### config.mk
export PLATFORM = asap7
export DESIGN_NAME = sparc_muldiv_seq
export DESIGN_NICKNAME = d
export VERILOG_FILES = /design/src/rtl/sparc_muldiv_seq.sv
export SDC_FILE = /design/constraint.sdc
export NUM_CORES = 1
export LEC_CHECK = 0
export BUFFER_PORTS_ARGS = -buffer_cell BUFx2_ASAP7_75t_R
export CAP_MARGIN = 20
export CORE_MARGIN = 1
export CORE_UTILIZATION = 34
export CORNER = TC
export DETAILED_ROUTE_END_ITERATION = 12
export PLACE_DENSITY = 0.56
export SLEW_MARGIN = 20
export SYNTH_ARGS = -nofsm -noshare
export SYNTH_HDL_FRONTEND = slang
export SYNTH_SLANG_ARGS = --single-unit
### constraint.sdc
# times in ps, capacitances in fF
create_clock -name MDS_clk_in -period 690 [get_ports MDS_clk_in]
set_clock_uncertainty 10 [all_clocks]
set_input_delay 172.5 -clock MDS_clk_in [delete_from_list [all_inputs] [get_ports MDS_clk_in]]
set_output_delay 172.5 -clock MDS_clk_in [all_outputs]
set_load 10 [all_outputs]
### src/rtl/sparc_muldiv_seq.sv
// rtl/sparc_muldiv_seq.sv - multi-cycle SPARC UMUL/SMUL/UDIV/SDIV sequencer
//
// Purpose: runs one integer multiply (radix-2 shift-add) or divide (restoring,
// on magnitudes) over 32 iteration cycles plus a sign-fixup cycle, stalls the
// pipeline through busy, and owns the Y register (upper half of every product).
//
// Ports:
//   MDS_clk_in       clock, rising edge
//   MDS_rst_in       asynchronous active-high reset
//   MDS_start_in     issue strobe
//   MDS_op3_in       SPARC op3: 0A UMUL, 0B SMUL, 0E UDIV, 0F SDIV
//   MDS_valA_in      rs1 operand
//   MDS_valB_in      second operand (register or sign-extended simm13)
//   MDS_rd_in        destination register tag
//   MDS_flush_in     abort the in-flight operation
//   MDS_busy_out     pipeline stall request
//   MDS_done_out     one-cycle result-valid pulse
//   MDS_res_out      low product or quotient
//   MDS_rd_out       destination tag returned with the result
//   MDS_divzero_out  divide by zero, meaningful while done is high
//   MDS_y_out        current Y register
module sparc_muldiv_seq #(
  parameter int WIDTH = 32
) (
  input  logic             MDS_clk_in,
  input  logic             MDS_rst_in,
  input  logic             MDS_start_in,
  input  logic [5:0]       MDS_op3_in,
  input  logic [WIDTH-1:0] MDS_valA_in,
  input  logic [WIDTH-1:0] MDS_valB_in,
  input  logic [4:0]       MDS_rd_in,
  input  logic             MDS_flush_in,
  output logic             MDS_busy_out,
  output logic             MDS_done_out,
  output logic [WIDTH-1:0] MDS_res_out,
  output logic [4:0]       MDS_rd_out,
  output logic             MDS_divzero_out,
  output logic [WIDTH-1:0] MDS_y_out
);

  typedef enum logic [2:0] {
    S_IDLE,
    S_MUL,
    S_DIV,
    S_FIXUP,
    S_DONE
  } state_t;

  state_t r_state;
  state_t w_next;

  logic [2*WIDTH-1:0] r_acc;       // mul: {partial hi, multiplier}; div: {remainder, dividend/quotient}
  logic [WIDTH-1:0]   r_opb;       // multiplicand or divisor magnitude
  logic [4:0]         r_cnt;
  logic               r_neg;
  logic               r_is_mul;
  logic               r_is_signed;
  logic [4:0]         r_rd_pend;
  logic [WIDTH-1:0]   r_res;
  logic [4:0]         r_rd_out;
  logic               r_divzero;
  logic [WIDTH-1:0]   r_y;

  logic               w_legal;
  logic               w_op_mul;
  logic               w_op_signed;
  logic               w_accept;
  logic               w_divzero;
  logic [WIDTH-1:0]   w_mag_a;
  logic [WIDTH-1:0]   w_mag_b;
  logic               w_busy;
  logic               w_done;

  logic [WIDTH:0]     w_mul_sum;
  logic [2*WIDTH-1:0] w_mul_step;
  logic [WIDTH:0]     w_div_shift;
  logic               w_div_ge;
  logic [WIDTH-1:0]   w_div_trial;
  logic [2*WIDTH-1:0] w_div_step;
  logic [2*WIDTH-1:0] w_prod;
  logic [WIDTH-1:0]   w_quo;
  logic [WIDTH-1:0]   w_fix_res;

  localparam logic [WIDTH-1:0] MIN_NEG = {1'b1, {(WIDTH-1){1'b0}}};
  localparam logic [WIDTH-1:0] MAX_POS = {1'b0, {(WIDTH-1){1'b1}}};

  // op3 decode: bit 2 separates divide from multiply, bit 0 marks signed.
  assign w_legal     = (MDS_op3_in == 6'h0A) || (MDS_op3_in == 6'h0B) ||
                       (MDS_op3_in == 6'h0E) || (MDS_op3_in == 6'h0F);
  assign w_op_mul    = ~MDS_op3_in[2];
  assign w_op_signed = MDS_op3_in[0];
  assign w_accept    = MDS_start_in && w_legal &&
                       ((r_state == S_IDLE) || (r_state == S_DONE));
  assign w_divzero   = ~w_op_mul && (MDS_valB_in == '0);

  assign w_mag_a = (w_op_signed && MDS_valA_in[WIDTH-1]) ? -MDS_valA_in : MDS_valA_in;
  assign w_mag_b = (w_op_signed && MDS_valB_in[WIDTH-1]) ? -MDS_valB_in : MDS_valB_in;

  // Shift-add: add multiplicand into the high half when the current
  // multiplier bit is set, then shift the whole accumulator right, carry in.
  assign w_mul_sum  = {1'b0, r_acc[2*WIDTH-1:WIDTH]} +
                      (r_acc[0] ? {1'b0, r_opb} : '0);
  assign w_mul_step = {w_mul_sum, r_acc[WIDTH-1:1]};

  // Restoring step: remainder shifted left with the next dividend bit; the
  // true difference always fits in WIDTH bits when it is non-negative.
  assign w_div_shift = r_acc[2*WIDTH-1:WIDTH-1];
  assign w_div_ge    = (w_div_shift >= {1'b0, r_opb});
  assign w_div_trial = w_div_shift[WIDTH-1:0] - r_opb;
  assign w_div_step  = w_div_ge ? {w_div_trial, r_acc[WIDTH-2:0], 1'b1}
                                : {w_div_shift[WIDTH-1:0], r_acc[WIDTH-2:0], 1'b0};

  assign w_prod = r_neg ? -r_acc : r_acc;
  assign w_quo  = r_acc[WIDTH-1:0];

  always_comb begin
    w_fix_res = w_quo;
    if (r_is_mul) begin
      w_fix_res = w_prod[WIDTH-1:0];
    end else if (r_is_signed) begin
      if (r_neg) begin
        w_fix_res = -w_quo;
      end else if (w_quo == MIN_NEG) begin
        w_fix_res = MAX_POS;  // only 0x80000000 / -1 reaches a positive 2^31
      end
    end
  end

  always_ff @(posedge MDS_clk_in or posedge MDS_rst_in) begin
    if (MDS_rst_in) begin
      r_state <= S_IDLE;
    end else begin
      r_state <= w_next;
    end
  end

  always_comb begin
    w_next = r_state;
    w_busy = 1'b0;
    w_done = 1'b0;
    case (r_state)
      S_IDLE, S_DONE: begin
        w_done = (r_state == S_DONE);
        if (w_accept) begin
          if (w_op_mul) begin
            w_next = S_MUL;
          end else if (w_divzero) begin
            w_next = S_DONE;
          end else begin
            w_next = S_DIV;
          end
        end else begin
          w_next = S_IDLE;
        end
      end
      S_MUL, S_DIV: begin
        w_busy = 1'b1;
        if (MDS_flush_in) begin
          w_next = S_IDLE;
        end else if (r_cnt == 5'd0) begin
          w_next = S_FIXUP;
        end
      end
      S_FIXUP: begin
        w_busy = 1'b1;
        w_next = MDS_flush_in ? S_IDLE : S_DONE;
      end
      default: begin
        w_next = S_IDLE;
      end
    endcase
  end

  always_ff @(posedge MDS_clk_in or posedge MDS_rst_in) begin
    if (MDS_rst_in) begin
      r_acc       <= '0;
      r_opb       <= '0;
      r_cnt       <= 5'd0;
      r_neg       <= 1'b0;
      r_is_mul    <= 1'b0;
      r_is_signed <= 1'b0;
      r_rd_pend   <= 5'd0;
      r_res       <= '0;
      r_rd_out    <= 5'd0;
      r_divzero   <= 1'b0;
      r_y         <= '0;
    end else if (w_accept) begin
      r_acc       <= {{WIDTH{1'b0}}, w_mag_a};
      r_opb       <= w_mag_b;
      r_cnt       <= 5'd31;
      r_neg       <= w_op_signed && (MDS_valA_in[WIDTH-1] ^ MDS_valB_in[WIDTH-1]);
      r_is_mul    <= w_op_mul;
      r_is_signed <= w_op_signed;
      r_rd_pend   <= MDS_rd_in;
      if (w_divzero) begin
        // Zero divisor skips straight to DONE, so the result is posted now.
        r_res     <= '0;
        r_rd_out  <= MDS_rd_in;
        r_divzero <= 1'b1;
      end
    end else if (!MDS_flush_in) begin
      if (r_state == S_MUL) begin
        r_acc <= w_mul_step;
        r_cnt <= r_cnt - 5'd1;
      end else if (r_state == S_DIV) begin
        r_acc <= w_div_step;
        r_cnt <= r_cnt - 5'd1;
      end else if (r_state == S_FIXUP) begin
        r_res     <= w_fix_res;
        r_rd_out  <= r_rd_pend;
        r_divzero <= 1'b0;
        if (r_is_mul) begin
          r_y <= w_prod[2*WIDTH-1:WIDTH];
        end
      end
    end
  end

  assign MDS_busy_out    = w_busy;
  assign MDS_done_out    = w_done;
  assign MDS_res_out     = r_res;
  assign MDS_rd_out      = r_rd_out;
  assign MDS_divzero_out = r_divzero;
  assign MDS_y_out       = r_y;

endmodule

# --- After elaboration in Yosys (flattened, before gate mapping) ---
# Cells that the tools add are included.
classes:
  reduce_logical: 21
  magnitude_cmp: 1
  mux: 44
  addsub: 7
  bitwise: 6
  n_eq_ne: 14
op_table:
  columns: ["cell", "n"]
  rows:
  - ["32-bit two-way mux", 13]
  - ["64-bit two-way mux", 6]
  - ["32-bit negator", 3]
  - ["64-bit negator", 1]
  - ["5-bit two-way mux", 10]
  - ["32-bit by 32-bit adder with 33-bit output", 1]
  - ["33-bit by 32-bit >= comparator with 1-bit output", 1]
  - ["32-bit == test (second input constant)", 1]
  - ["32-bit logical NOT", 1]
  - ["32-bit subtractor", 1]
  - ["6-bit by 4-bit == test with 1-bit output (second input constant)", 4]
  - ["3-bit two-way mux", 6]
  - ["3-bit one-hot mux with 3 select lines", 1]
  - ["1-bit two-way mux", 8]
  - ["3-bit by 2-bit == test with 1-bit output (second input constant)", 2]
  - ["1-bit logical AND", 6]
  - ["6-bit AND reduction", 1]
  - ["5-bit logical NOT", 1]
  - ["1-bit NOT", 5]
  - ["5-bit AND reduction", 1]
  - ["5-bit by 1-bit subtractor with 5-bit output (second input constant)", 1]
  - ["1-bit logical OR", 4]
  - ["2-bit by 1-bit inequality test with 1-bit output (second input constant)", 2]
  - ["2-bit inequality test (second input constant)", 2]
  - ["other kinds (10)", 11]
word_totals:
  wordCells: 105
  output_inout_bits: 72
  reg_bits: 182
  inputBits: 79

# --- Logic depth before layout (Yosys ltp) ---
# Gate-level depths: netlist (run 1).
logic_depth:
  ltp_word: 10
  ltp_mapped: 16
  ltp_nobuf: 12

# --- Least setup slack after synthesis (run 1) ---
# No wires, ideal clock.
synth_path:
  kind: "input-to-reg"
  startpoint: "in MDS_valB_in[4]"
  endpoint: "reg r_rd_out[1] (netlist: MDS_rd_out[1])"
  slack_ps: 33.7
  arrival_time_ps: 627.4
  setup_time_ps: 19.0
  cell_stages: 12
  n_path_buf: 2
  t_required_ps: 661.0
  cell_sequence: "OR5x1 -> OR5x1 -> OR5x1 -> OR4x1 -> OR3x1 -> OR3x1 -> OR3x1 -> BUFx6f -> AND2x4 -> INVx3 -> BUFx6f -> AO21x1"
synth_between:
  elab_chain_cells: 4
synth_lines:
  columns: ["element", "line_no", "text"]
  rows:
  - ["start, declared", "30", "input logic [WIDTH-1:0] MDS_valB_in,"]
  - ["32-bit logical NOT", "94", "assign w_divzero = ~w_op_mul && (MDS_valB_in == '0);"]
  - ["1-bit logical AND", "94", null]
  - ["2-bit by 1-bit inequality test with 1-bit output (no line)", null, null]
  - ["5-bit AND reduction (no line)", null, null]
  - ["end signal, assigned", "198", "r_rd_out <= MDS_rd_in;"]
  - ["end signal, assigned", "210", "r_rd_out <= r_rd_pend;"]
  - ["end, declared", "60", "logic [4:0] r_rd_out;"]
# Every way passes these cells.
# A chain may end at the register's enable or synchronous reset.

# --- Worst setup path after layout (run 1) ---
layout_path:
  startpoint: "in MDS_valA_in[0]"
  endpoint: "reg r_acc[24]"
layout_between:
  elab_chain_cells: 3
layout_lines:
  columns: ["element", "line_no", "text"]
  rows:
  - ["start, declared", "29", "input logic [WIDTH-1:0] MDS_valA_in,"]
  - ["32-bit negator", "96", "assign w_mag_a = (w_op_signed && MDS_valA_in[WIDTH-1]) ? -MDS_valA_in : MDS_valA_in;"]
  - ["32-bit two-way mux", "96", null]
  - ["64-bit two-way mux", "187", "end else if (w_accept) begin"]
  - ["end signal, assigned", "188", "r_acc <= {{WIDTH{1'b0}}, w_mag_a};"]
  - ["end signal, assigned", "203", "r_acc <= w_mul_step;"]
  - ["end signal, assigned", "206", "r_acc <= w_div_step;"]
  - ["end, declared", "52", "logic [2*WIDTH-1:0] r_acc;"]
# Every way passes these cells.

==> qor.csv, run 1 <==
stage,metric,value,unit
status,status,finished clean,
floorplan,Starting Density,34.2,%
timing,Worst-Margin Slew,228,ps
clock_tree,CTS H-tree depth,4,
worst_setup_path,Required @ worst endpoint,738,ps
synth,ys flop type,DFFASRHQNx1,
timing,final setup fails,0,
timing,Slew Limit Fails,0,
route,WL/cell,2.85,µm
placed_design,# port buffers,150,
synth,"Async S/R FF share, synth",100,%
synth,simple-gate share of the synthesized area,23.8,%
timing,post-route worst setup slack,92.7,ps
clock_tree,total CTS buffers,17,
timing,FMAX,1670,MHz
floorplan,# rows,103,
placed_design,pre-CTS WS,20.3,ps
grt,vias in the first global route,18450,
cells_and_area,final instance area,293,µm²
synth,Synth cell types,43,
clock_tree,post-CTS setup repair buffer count,0,
synth,synth warn,1,
timing,unrepaired setup endpoints after global routing,no,
power,power density over cell area,7100,nW/µm²
route,via count,21190,
clock_tree,"Reg clk slew, reported paths",19,ps
power,power consumption,2.08,mW
power,Pleak,240,nW
placed_design,dpl cells,2578,
route,antenna-violating nets left,0,
grt,grt ovf,0,
route,Starting DRT DRC Count,401,
synth,XOR/XNOR Fraction of Synth Area,15.0,%
grt,largest net degree at the start of global routing,71,
placed_design,placed cell area,284,µm²
timing,"Hold Vio Cnt, Final",0,
synth,Adder-Cell Fraction of Synth Area,1.98,%
synth,largest family of logic cells by synthesized area,compound AO/OA/AOI/OAI gates,
cells_and_area,"non-filler cells, final",2609,
route,DRT Pass-1 Iters,4,
cells_and_area,Area growth syn-to-layout,10.1,%
worst_setup_path,CP Capture Type,register,
floorplan,die area,898,µm²
timing,fin crit share,86.6,%
worst_setup_path,CP Data Arrival Time,645,ps
synth,synthesis-stage register bit count,182,
cells_and_area,Final Net Count,2420,
floorplan,DIE WIDTH,30.0,µm
route,via/cell ratio,8.12,
run,max_cap viols,0,
timing,sum of negative setup slack,0,ps
synth,sequential area share after synthesis,26.0,%
synth,Compound-Gate Fraction of Synth Area,25.9,%
worst_setup_path,Startpoint Class,input pin,
clock_tree,CTS tree,done,
timing,worst relative slew slack,28.6,%
clock_tree,TritonCTS sink count,182,
synth,Synth Instances,2112,
cells_and_area,fraction of layout cells with a size suffix above 1,42.6,%
placed_design,dpl hpwl,5680,µm
route,drt drc,0,
worst_setup_path,WS Path Type,in2reg,
floorplan,CORE AREA,776,µm²
synth,Post-Syn Area per Cell,0.126,µm²
placed_design,GPL Wtd Cong,0.622,
clock_tree,# hold bufs at CTS,0,
cells_and_area,diode count,0,
route,Total Wirelength,7430,µm
timing,fin crit period,597,ps
power,peak supply drop,2.84,mV
worst_hold_path,worst min path class,reg2reg,
grt,global-route wire length before repair,10900,µm
floorplan,Die Y-Extent,30.0,µm
clock_tree,clk root buf,BUFx8,
grt,Total GRT Usage,9.81,%
clock_tree,clk buf depth,2,
worst_setup_path,CP Max Fanout,9,
floorplan,IO Count,151,
clock_tree,Skew-Pair Late Insertion Delay,86,ps
synth,post-synth design cell area,266,µm²
clock_tree,CTS-repair resized insts,0,
Yosys cell counts, types with 7 or more instances:
master | n | area (µm²)
AND2x2 | 176 | 15.4
AND3x1 | 86 | 7.52
AND4x1 | 47 | 4.80
AND5x1 | 13 | 1.52
AO21x1 | 185 | 16.2
AO221x1 | 24 | 3.50
AO222x2 | 12 | 2.10
AO22x1 | 18 | 2.36
AO32x1 | 48 | 5.60
AOI211x1 | 7 | 1.22
AOI21x1 | 38 | 4.43
AOI22x1 | 19 | 2.77
BUFx2 | 158 | 11.5
DFFASRHQNx1 | 182 | 69.0
INVx1 | 165 | 7.22
MAJx2 | 37 | 4.86
NAND2x1 | 110 | 9.62
NOR2x1 | 61 | 5.34
OA211x2 | 42 | 4.90
OA21x2 | 161 | 16.4
OAI21x1 | 34 | 3.97
OR2x2 | 79 | 6.91
OR3x1 | 84 | 7.35
OR4x1 | 19 | 1.94
OR5x1 | 10 | 1.17
XNOR2x2 | 199 | 31.9
XOR2x2 | 50 | 8.02
layout make-up:
type / instances / area [µm²]
clock inverters: 12 / 3.12
tie cells: 182 / 7.96
multi-input cells: 1600 / 177
clock buffers: 19 / 5.69
well taps: 258 / 7.52
fillers: 3942 / 484
repair buffers: 190 / 14.7
flip-flops and latches: 182 / 69.0
inverters: 166 / 7.33
where the power goes:
part / switching (mW) / total (mW) / internal, mW
Sequential: 0.171 / 0.517 / 0.345
Clock: 0.156 / 0.345 / 0.189
Combinational: 0.562 / 1.21 / 0.653
flip-flops by register name (all words and copies together) (netlist names), 3 cells and up:
| register | count |
|---|---|
| r_rd_pend | 5 |
| MDS_rd_out | 5 |
| r_state | 3 |
| r_acc | 64 |
| r_cnt | 5 |
| MDS_y_out | 32 |
| r_opb | 32 |
| MDS_res_out | 32 |
worst max-delay path, stage by stage:
cell and delay, ps:
BUFx2 20, OR4x1 46, OR3x1 41, OR4x1 50
OR5x1 67, OR3x1 47, OR4x1 51, OR3x1 56
OA21x2 37, XOR2x2 33, OA21x2 20
logic make-up after synthesis:
logic type,after synthesis
simple gates,696
compound gates,616
buf+inv,329
xor+xnor,249
flops,182
fa+ha+maj,39
other cells,1
cell usage in the layout, fill, tap and decap left out, types with 3 or more instances in the layout:
cell type       n
OR5x1          10
DFFASRHQNx1   182
XNOR2x2       199
OA31x2          6
AND5x1         13
OA222x2         3
TIEHIx1       182
AO221x1        24
NAND3x1         5
AOI211x1        7
OR2x2          79
AO32x1         48
CKINVDCx6p67    4
AO22x1         18
OA21x2        161
BUFx16f        16
BUFx3          35
AND3x1         86
BUFx6f          5
AOI22x1        19
BUFx2         150
OA211x2        42
OR3x1          84
OR4x1          19
NOR2x1         61
AND4x1         47
NAND2x1       110
NOR3x1          5
INVx1         164
AO222x2        12
AOI21x1        38
OA22x2          5
AO211x2         6
AND2x2        176
OAI22x1         5
MAJx2          37
XOR2x2         50
AO21x1        185
OAI21x1        34
metal layers:
| metal | GRT usage, % | routed length [µm] | part of all wire, % |
|---|---|---|---|
| M3 | 18.9 | 3440 | 46 |
| M2 | 24.8 | 3150 | 42 |
| M4 | 2.48 | 682 | 9.2 |
| M5 | 1.75 | 157 | 2.1 |
| M6 | 0 | 0 | 0 |
| M7 | 0 | 0 | 0 |
stage by stage:
step / utilization (%) / hold WS (ps)
global placement: 36.6 / 45.8
detailed placement: 36.6 / 45.5
finish: 37.7 / 45.8
floorplan: - / 43.5
CTS: 37.7 / 46.8
global route: 37.7 / 48.1
final timing paths:
check                                                 from                           to  slack [ps]  cells past startpoint
worst max-delay path                        MDS_valA_in[0]        r_acc[24]$_DFFE_PP0P_          93                     11
worst min register to register  MDS_res_out[8]$_DFFE_PP0P_   MDS_res_out[8]$_DFFE_PP0P_          46                      1
min in group asynchronous                       MDS_rst_in  MDS_res_out[15]$_DFFE_PP0P_          96                      2
worst max register to register       r_acc[43]$_DFFE_PP0P_        r_acc[59]$_DFFE_PP0P_         123                     10
worst min-delay path            MDS_res_out[8]$_DFFE_PP0P_   MDS_res_out[8]$_DFFE_PP0P_          46                      1
max in group asynchronous                       MDS_rst_in     MDS_y_out[8]$_DFFE_PP0P_         417                      3
No activity file was read; power rests on OpenSTA's default activity.
==> inputs of run 2 (changes only) <==
--- a/config.mk
+++ b/config.mk
@@ -11,7 +11,7 @@
 export CORE_UTILIZATION = 34
 export CORNER = TC
 export DETAILED_ROUTE_END_ITERATION = 12
-export PLACE_DENSITY = 0.56
+export PLACE_DENSITY = 0.54
 export SLEW_MARGIN = 20
 export SYNTH_ARGS = -nofsm -noshare
 export SYNTH_HDL_FRONTEND = slang
==> constraint.sdc (replaced) <==
# times in ps, capacitances in fF
create_clock -name MDS_clk_in -period 600 [get_ports MDS_clk_in]
set_clock_uncertainty 10 [all_clocks]
set_input_delay 150 -clock MDS_clk_in [delete_from_list [all_inputs] [get_ports MDS_clk_in]]
set_output_delay 150 -clock MDS_clk_in [all_outputs]
set_load 10 [all_outputs]
==> run 2 against run 1 <==
Clock-buffer cell count down 1. Critical path depth unchanged. Cell count up 2.1%. Utilization up 0.57 points. First-iteration DRC count up 14%. Sequential cell count unchanged. Worst hold slack about the same. Clock power up 16%.
==> qor.csv, run 2 (synthesis results as in run 1) <==
stage,metric,value,unit,change
status,status,finished clean,,
timing,Worst-Margin Slew,230,ps,+1.04 ps
floorplan,# rows,103,,unchanged
worst_hold_path,worst min path class,reg2reg,,
power,power consumption,2.43,mW,+17%
placed_design,dpl hpwl,5920,µm,+4.3%
clock_tree,post-CTS setup repair buffer count,0,,unchanged
cells_and_area,most frequent cells in the layout,"XNOR2x2, AO21x1, DFFASRHQNx1, TIEHIx1, AND2x2",,
grt,global-route wire length before repair,11200,µm,+2.2%
timing,unrepaired setup endpoints after global routing,no,,
grt,grt ovf,0,,unchanged
route,drt drc,0,,unchanged
grt,largest net degree at the start of global routing,68,,-4.2%
route,Starting DRT DRC Count,458,,+14%
timing,final setup fails,0,,unchanged
worst_setup_path,critical path buffer and inverter count,1,,unchanged
worst_setup_path,CP Data Arrival Time,582,ps,-63 ps
placed_design,# port buffers,150,,unchanged
clock_tree,Skew-Pair Late Insertion Delay,88,ps,+2 ps
placed_design,GPL Wtd Cong,0.605,,-2.8%
floorplan,Die Y-Extent,30.0,µm,unchanged
timing,worst relative slew slack,28.3,%,-0.32 points
route,WL/cell,2.88,µm,+1.1%
route,antenna-violating nets left,0,,unchanged
clock_tree,# hold bufs at CTS,0,,unchanged
worst_setup_path,CP Cell Sequence,"BUFx6f, NOR2x1, XNOR2x2, AO32x1, OA21x2, AOI22x1, OA211x2, OA21x2, OR4x1, OA211x2, AOI211x1",,
power,Pleak,249,nW,+3.8%
route,DRT Pass-1 Iters,4,,unchanged
power,power density over cell area,8190,nW/µm²,+15%
route,via count,21416,,+1.1%
worst_setup_path,CP Capture Type,register,,
timing,FMAX,1880,MHz,
cells_and_area,Final Util,38.3,%,+0.57 points
floorplan,CORE AREA,776,µm²,unchanged
cells_and_area,fraction of layout cells with a size suffix above 1,44.0,%,+1.4 points
cells_and_area,Area growth syn-to-layout,11.8,%,
cells_and_area,diode count,0,,unchanged
power,peak supply drop,3.47,mV,+22%
grt,Total GRT Usage,10.1,%,+0.30 points
timing,fin crit share,88.7,%,
clock_tree,"Reg clk slew, reported paths",16,ps,-3 ps
clock_tree,TritonCTS sink count,182,,unchanged
cells_and_area,"non-filler cells, final",2664,,+2.1%
grt,GRT busiest layer,M2,,
clock_tree,clk buf depth,2,,unchanged
worst_setup_path,WS Path Type,reg2reg,,
cells_and_area,largest register by flop count,r_acc,,
clock_tree,clk root buf,BUFx8,,
floorplan,Starting Density,34.2,%,unchanged
grt,M3 Use GR,19.4,%,+0.52 points
cells_and_area,Fill cells,3909,,-0.84%
cells_and_area,register area,69.0,µm²,unchanged
timing,Slew Limit Fails,0,,unchanged
cells_and_area,number of flip-flops in the largest register,64,,unchanged
floorplan,DIE WIDTH,30.0,µm,unchanged
timing,"Hold Vio Cnt, Final",0,,unchanged
worst_setup_path,CP peak stage delay,97,ps,+29 ps
worst_setup_path,top cell family by delay on the critical path,compound AO/OA/AOI/OAI gates,,
timing,fin crit period,532,ps,
grt,M2 GRT Util,25.4,%,+0.57 points
clock_tree,CTS-repair resized insts,0,,unchanged
clock_tree,CTS H-tree depth,4,,unchanged
worst_setup_path,CP Max Fanout,37,,+28
floorplan,IO Count,151,,unchanged
worst_setup_path,Required @ worst endpoint,650,ps,-88 ps
run,max_cap viols,0,,unchanged
clock_tree,total CTS buffers,17,,unchanged
placed_design,dpl cells,2632,,+2.1%
worst_setup_path,Crit-path slowest cell,DFFASRHQNx1,,
cells_and_area,Final Net Count,2474,,+2.2%
cells_and_area,area of the multi-input gates,177,µm²,about the same
route,via/cell ratio,8.04,,-1.0%
clock_tree,CTS tree,done,,
route,Total Wirelength,7670,µm,+3.2%
grt,GR Util M4,2.81,%,+0.33 points
floorplan,die area,898,µm²,unchanged
worst_setup_path,Startpoint Class,register,,
grt,vias in the first global route,18647,,+1.1%
cells_and_area,"most common cell after layout, fill and taps aside",XNOR2x2,,
[run 2: cell types whose count changed in the layout (fill, tap and decap cells not counted), sizes merged]
cell / change
CKINVDC: -3
BUF: +53
INV: +5
[run 2: area by class of cell]
type / count / share of cell area [%]
multi-input combinational: 1600 / 59.7
clock inverter: 14 / 0.942
sequential: 182 / 23.2
inverter: 166 / 2.47
tie: 182 / 2.68
timing repair buffer: 244 / 6.62
clock buffer: 18 / 1.84
tap: 258 / 2.53
[run 2: layer usage]
metal	routed length, µm	vias to the layer above
M1	-	7728
M3	3560	1340
M7	0	-
M4	762	137
M5	157	3
M6	6	0
M2	3190	12208
[run 2: worst paths after layout]
path / cells past startpoint / end / slack [ps] / startpoint
max reg2reg: 11 / r_acc[63]$_DFFE_PP0P_ / 68 / r_acc[0]$_DFFE_PP0P_
min reg2reg: 1 / MDS_res_out[7]$_DFFE_PP0P_ / 46 / MDS_res_out[7]$_DFFE_PP0P_
min in group asynchronous: 2 / MDS_res_out[16]$_DFFE_PP0P_ / 59 / MDS_rst_in
max: 11 / r_acc[63]$_DFFE_PP0P_ / 68 / r_acc[0]$_DFFE_PP0P_
min: 1 / MDS_res_out[7]$_DFFE_PP0P_ / 46 / MDS_res_out[7]$_DFFE_PP0P_
max in group asynchronous: 3 / r_acc[36]$_DFFE_PP0P_ / 341 / MDS_rst_in
[run 2: where the power goes]
| group | switching (mW) | total (mW) | internal (mW) |
|---|---|---|---|
| clock network | 0.186 | 0.400 | 0.214 |
| registers | 0.154 | 0.551 | 0.397 |
| logic | 0.703 | 1.48 | 0.780 |
[run 2: worst register-to-register path, stage by stage, from the launching register on]
cell and delay (ps):
DFFASRHQNx1 97, BUFx6f 45, NOR2x1 59, XNOR2x2 37, AO32x1 35, OA21x2 27, AOI22x1 23, OA211x2 52
OA21x2 33, OR4x1 38, OA211x2 40, AOI211x1 15
[run 2: per-stage QoR]
| stage | area (µm²) | hold WS (ps) | setup slack, ps | TNS, ps |
|---|---|---|---|---|
| 6_report | 297 | 45.8 | 68.0 | 0 |
| 5_1_grt | 297 | 47.8 | 56.6 | 0 |
| 4_1_cts | 297 | 45.9 | 69.8 | 0 |
| 3_5_place_dp | 289 | 46.0 | 5.07 | 0 |
| 3_3_place_gp | 289 | 46.3 | 5.84 | 0 |
| 2_1_floorplan | 274 | 43.5 | -10.8 | -90.4 |
==> inputs of run 3 (changes only) <==
--- a/config.mk
+++ b/config.mk
@@ -11,6 +11,7 @@
 export CORE_UTILIZATION = 34
 export CORNER = TC
 export DETAILED_ROUTE_END_ITERATION = 12
+export GPL_TIMING_DRIVEN = 0
 export PLACE_DENSITY = 0.54
 export SLEW_MARGIN = 20
 export SYNTH_ARGS = -nofsm -noshare
==> run 3 against run 2 <==
Utilization grew 0.63 points. Sequential share of layout area shrank 0.37 points. Combinational power grew 7%. Non-clock buffer count grew 76. Sequential cell count is the same. Critical path type is now in2reg. Cell count grew 2.9%. Worst setup slack lost 64 ps. Critical path depth grew 2. First-iteration DRC count grew 23%. Clock-buffer cell count grew 1. Fmax shrank 11%.
==> qor.csv, run 3 (synthesis results as in run 1) <==
stage,metric,value,unit,change
status,status,finished clean,,
timing,Slew Limit Fails,0,,unchanged
clock_tree,total CTS buffers,17,,unchanged
grt,global-route wire length before repair,12000,µm,+7.5%
worst_setup_path,WS Path Type,in2reg,,
timing,fin crit period,596,ps,+64.0 ps
route,via count,22266,,+4.0%
worst_setup_path,CP Capture Type,register,,
timing,"Hold Vio Cnt, Final",0,,unchanged
worst_setup_path,Crit-path slowest cell,OR5x2,,
floorplan,CORE AREA,776,µm²,unchanged
cells_and_area,"non-filler cells, final",2740,,+2.9%
clock_tree,CTS H-tree depth,4,,unchanged
route,WL/cell,3.06,µm,+6.1%
placed_design,dpl hpwl,6740,µm,+14%
cells_and_area,Final Net Count,2550,,+3.1%
route,Starting DRT DRC Count,565,,+23%
worst_setup_path,CP Data Arrival Time,646,ps,+64 ps
floorplan,IO Count,151,,unchanged
cells_and_area,largest register by flop count,r_acc,,
route,drt drc,0,,unchanged
timing,fin crit share,99.3,%,+11 points
floorplan,Starting Density,34.2,%,unchanged
power,power density over cell area,8140,nW/µm²,-0.57%
worst_setup_path,CP peak stage delay,63,ps,-33 ps
worst_hold_path,worst hold path depth,1,,unchanged
cells_and_area,Final Util,38.9,%,+0.63 points
timing,final setup fails,0,,unchanged
run,max_cap viols,0,,unchanged
power,peak supply drop,3.45,mV,-0.43%
grt,Total GRT Usage,11.0,%,+0.91 points
cells_and_area,"most common cell after layout, fill and taps aside",BUFx2,,
clock_tree,# hold bufs at CTS,0,,unchanged
cells_and_area,area of the multi-input gates,177,µm²,about the same
route,via/cell ratio,8.13,,+1.1%
worst_setup_path,Required @ worst endpoint,650,ps,about the same
timing,FMAX,1680,MHz,-11%
floorplan,DIE WIDTH,30.0,µm,unchanged
route,Total Wirelength,8370,µm,+9.2%
worst_setup_path,Startpoint Class,input pin,,
clock_tree,TritonCTS sink count,182,,unchanged
clock_tree,clk root buf,BUFx8,,
cells_and_area,most frequent cells in the layout,"BUFx2, XNOR2x2, AO21x1",,
placed_design,# port buffers,149,,-0.67%
placed_design,GPL Wtd Cong,0.635,,+5.0%
route,DRT Pass-1 Iters,4,,unchanged
cells_and_area,Area growth syn-to-layout,13.6,%,
clock_tree,CTS tree,done,,
cells_and_area,fraction of layout cells with a size suffix above 1,45.7,%,+1.8 points
worst_hold_path,worst min path class,reg2reg,,
grt,largest net degree at the start of global routing,72,,+5.9%
timing,worst relative slew slack,42.9,%,+15 points
floorplan,Die Y-Extent,30.0,µm,unchanged
floorplan,# rows,103,,unchanged
cells_and_area,diode count,0,,unchanged
timing,Worst-Margin Slew,183,ps,-46.8 ps
grt,vias in the first global route,19552,,+4.9%
placed_design,placed cell area,293,µm²,+1.5%
route,antenna-violating nets left,0,,unchanged
grt,grt ovf,0,,unchanged
power,Pleak,254,nW,+2.0%
clock_tree,clk buf depth,2,,unchanged
worst_setup_path,CP Max Fanout,10,,-73%
worst_setup_path,CP Cell Sequence,"BUFx2, OR5x1, OR5x1, OR5x2, OR4x1, OR3x2, OR3x1, OR3x1, BUFx6f, AND2x4, INVx3, BUFx6f, AO21x1",,
worst_setup_path,Worst Reg-to-Reg Cells,13,,+2
clock_tree,"Reg clk slew, reported paths",15,ps,about the same
cells_and_area,Fill cells,4062,,+3.9%
power,power consumption,2.46,mW,+1.1%
cells_and_area,number of flip-flops in the largest register,64,,unchanged
timing,post-route worst setup slack,4.04,ps,-64.0 ps
timing,sum of negative setup slack,0,ps,unchanged
cells_and_area,final instance area,302,µm²,+1.6%
cells_and_area,register area,69.0,µm²,unchanged
clock_tree,Skew-Pair Late Insertion Delay,86,ps,-2 ps
placed_design,pre-CTS WS,-124,ps,-129 ps
floorplan,die area,898,µm²,unchanged
placed_design,dpl cells,2702,,+2.7%
timing,worst hold margin,46.1,ps,+0.264 ps
timing,unrepaired setup endpoints after global routing,no,,
## run 3: timing repair
item	in CTS	in global routing
endpoints found under the setup margin	45	3
setup buffers	3	6
cloned	0	0
gates resized for setup	2	0
pin swaps	4	5
## run 3: worst paths after layout
check,endpoint,slack [ps],startpoint
worst max-delay path,MDS_rd_out[3]$_DFFE_PP0P_,4,MDS_valB_in[1]
worst min-delay path,r_cnt[4]$_DFFE_PP0P_,46,r_cnt[4]$_DFFE_PP0P_
worst max register to register,r_acc[63]$_DFFE_PP0P_,19,r_acc[0]$_DFFE_PP0P_
worst min register to register,r_cnt[4]$_DFFE_PP0P_,46,r_cnt[4]$_DFFE_PP0P_
max in group asynchronous,r_opb[19]$_DFFE_PP0P_,386,MDS_rst_in
min in group asynchronous,MDS_res_out[16]$_DFFE_PP0P_,62,MDS_rst_in
## run 3: per-layer routing
layer  track usage [%]  routed length, µm
M2                27.3               3410
M3                21.8               3980
M4                2.61                794
M5                2.03                188
M6             0.00690                  0
M7              0.0124                  0
## run 3: power breakdown
group | internal (mW) | switching [mW] | total (mW)
combinational | 0.780 | 0.811 | 1.59
sequential | 0.396 | 0.0751 | 0.472
clock | 0.217 | 0.180 | 0.397
total | 1.39 | 1.07 | 2.46
## run 3: layout make-up
cell class                      instances  share of cell area (%)
Clock inverter                         13                   0.845
Sequential cell                       182                    22.8
Timing Repair Buffer                  160                    4.15
Tap cell                              258                    2.49
Clock buffer                           19                    1.88
Tie cell                              182                    2.64
Multi-Input combinational cell       1600                    58.7
Inverter                              166                    2.45
Buffer                                160                    3.98
## run 3: critical path: cells and delay by family
kind            cells  cell delay (ps)
compound gates      1               20
buf+inv             4               90
simple gates        8              369
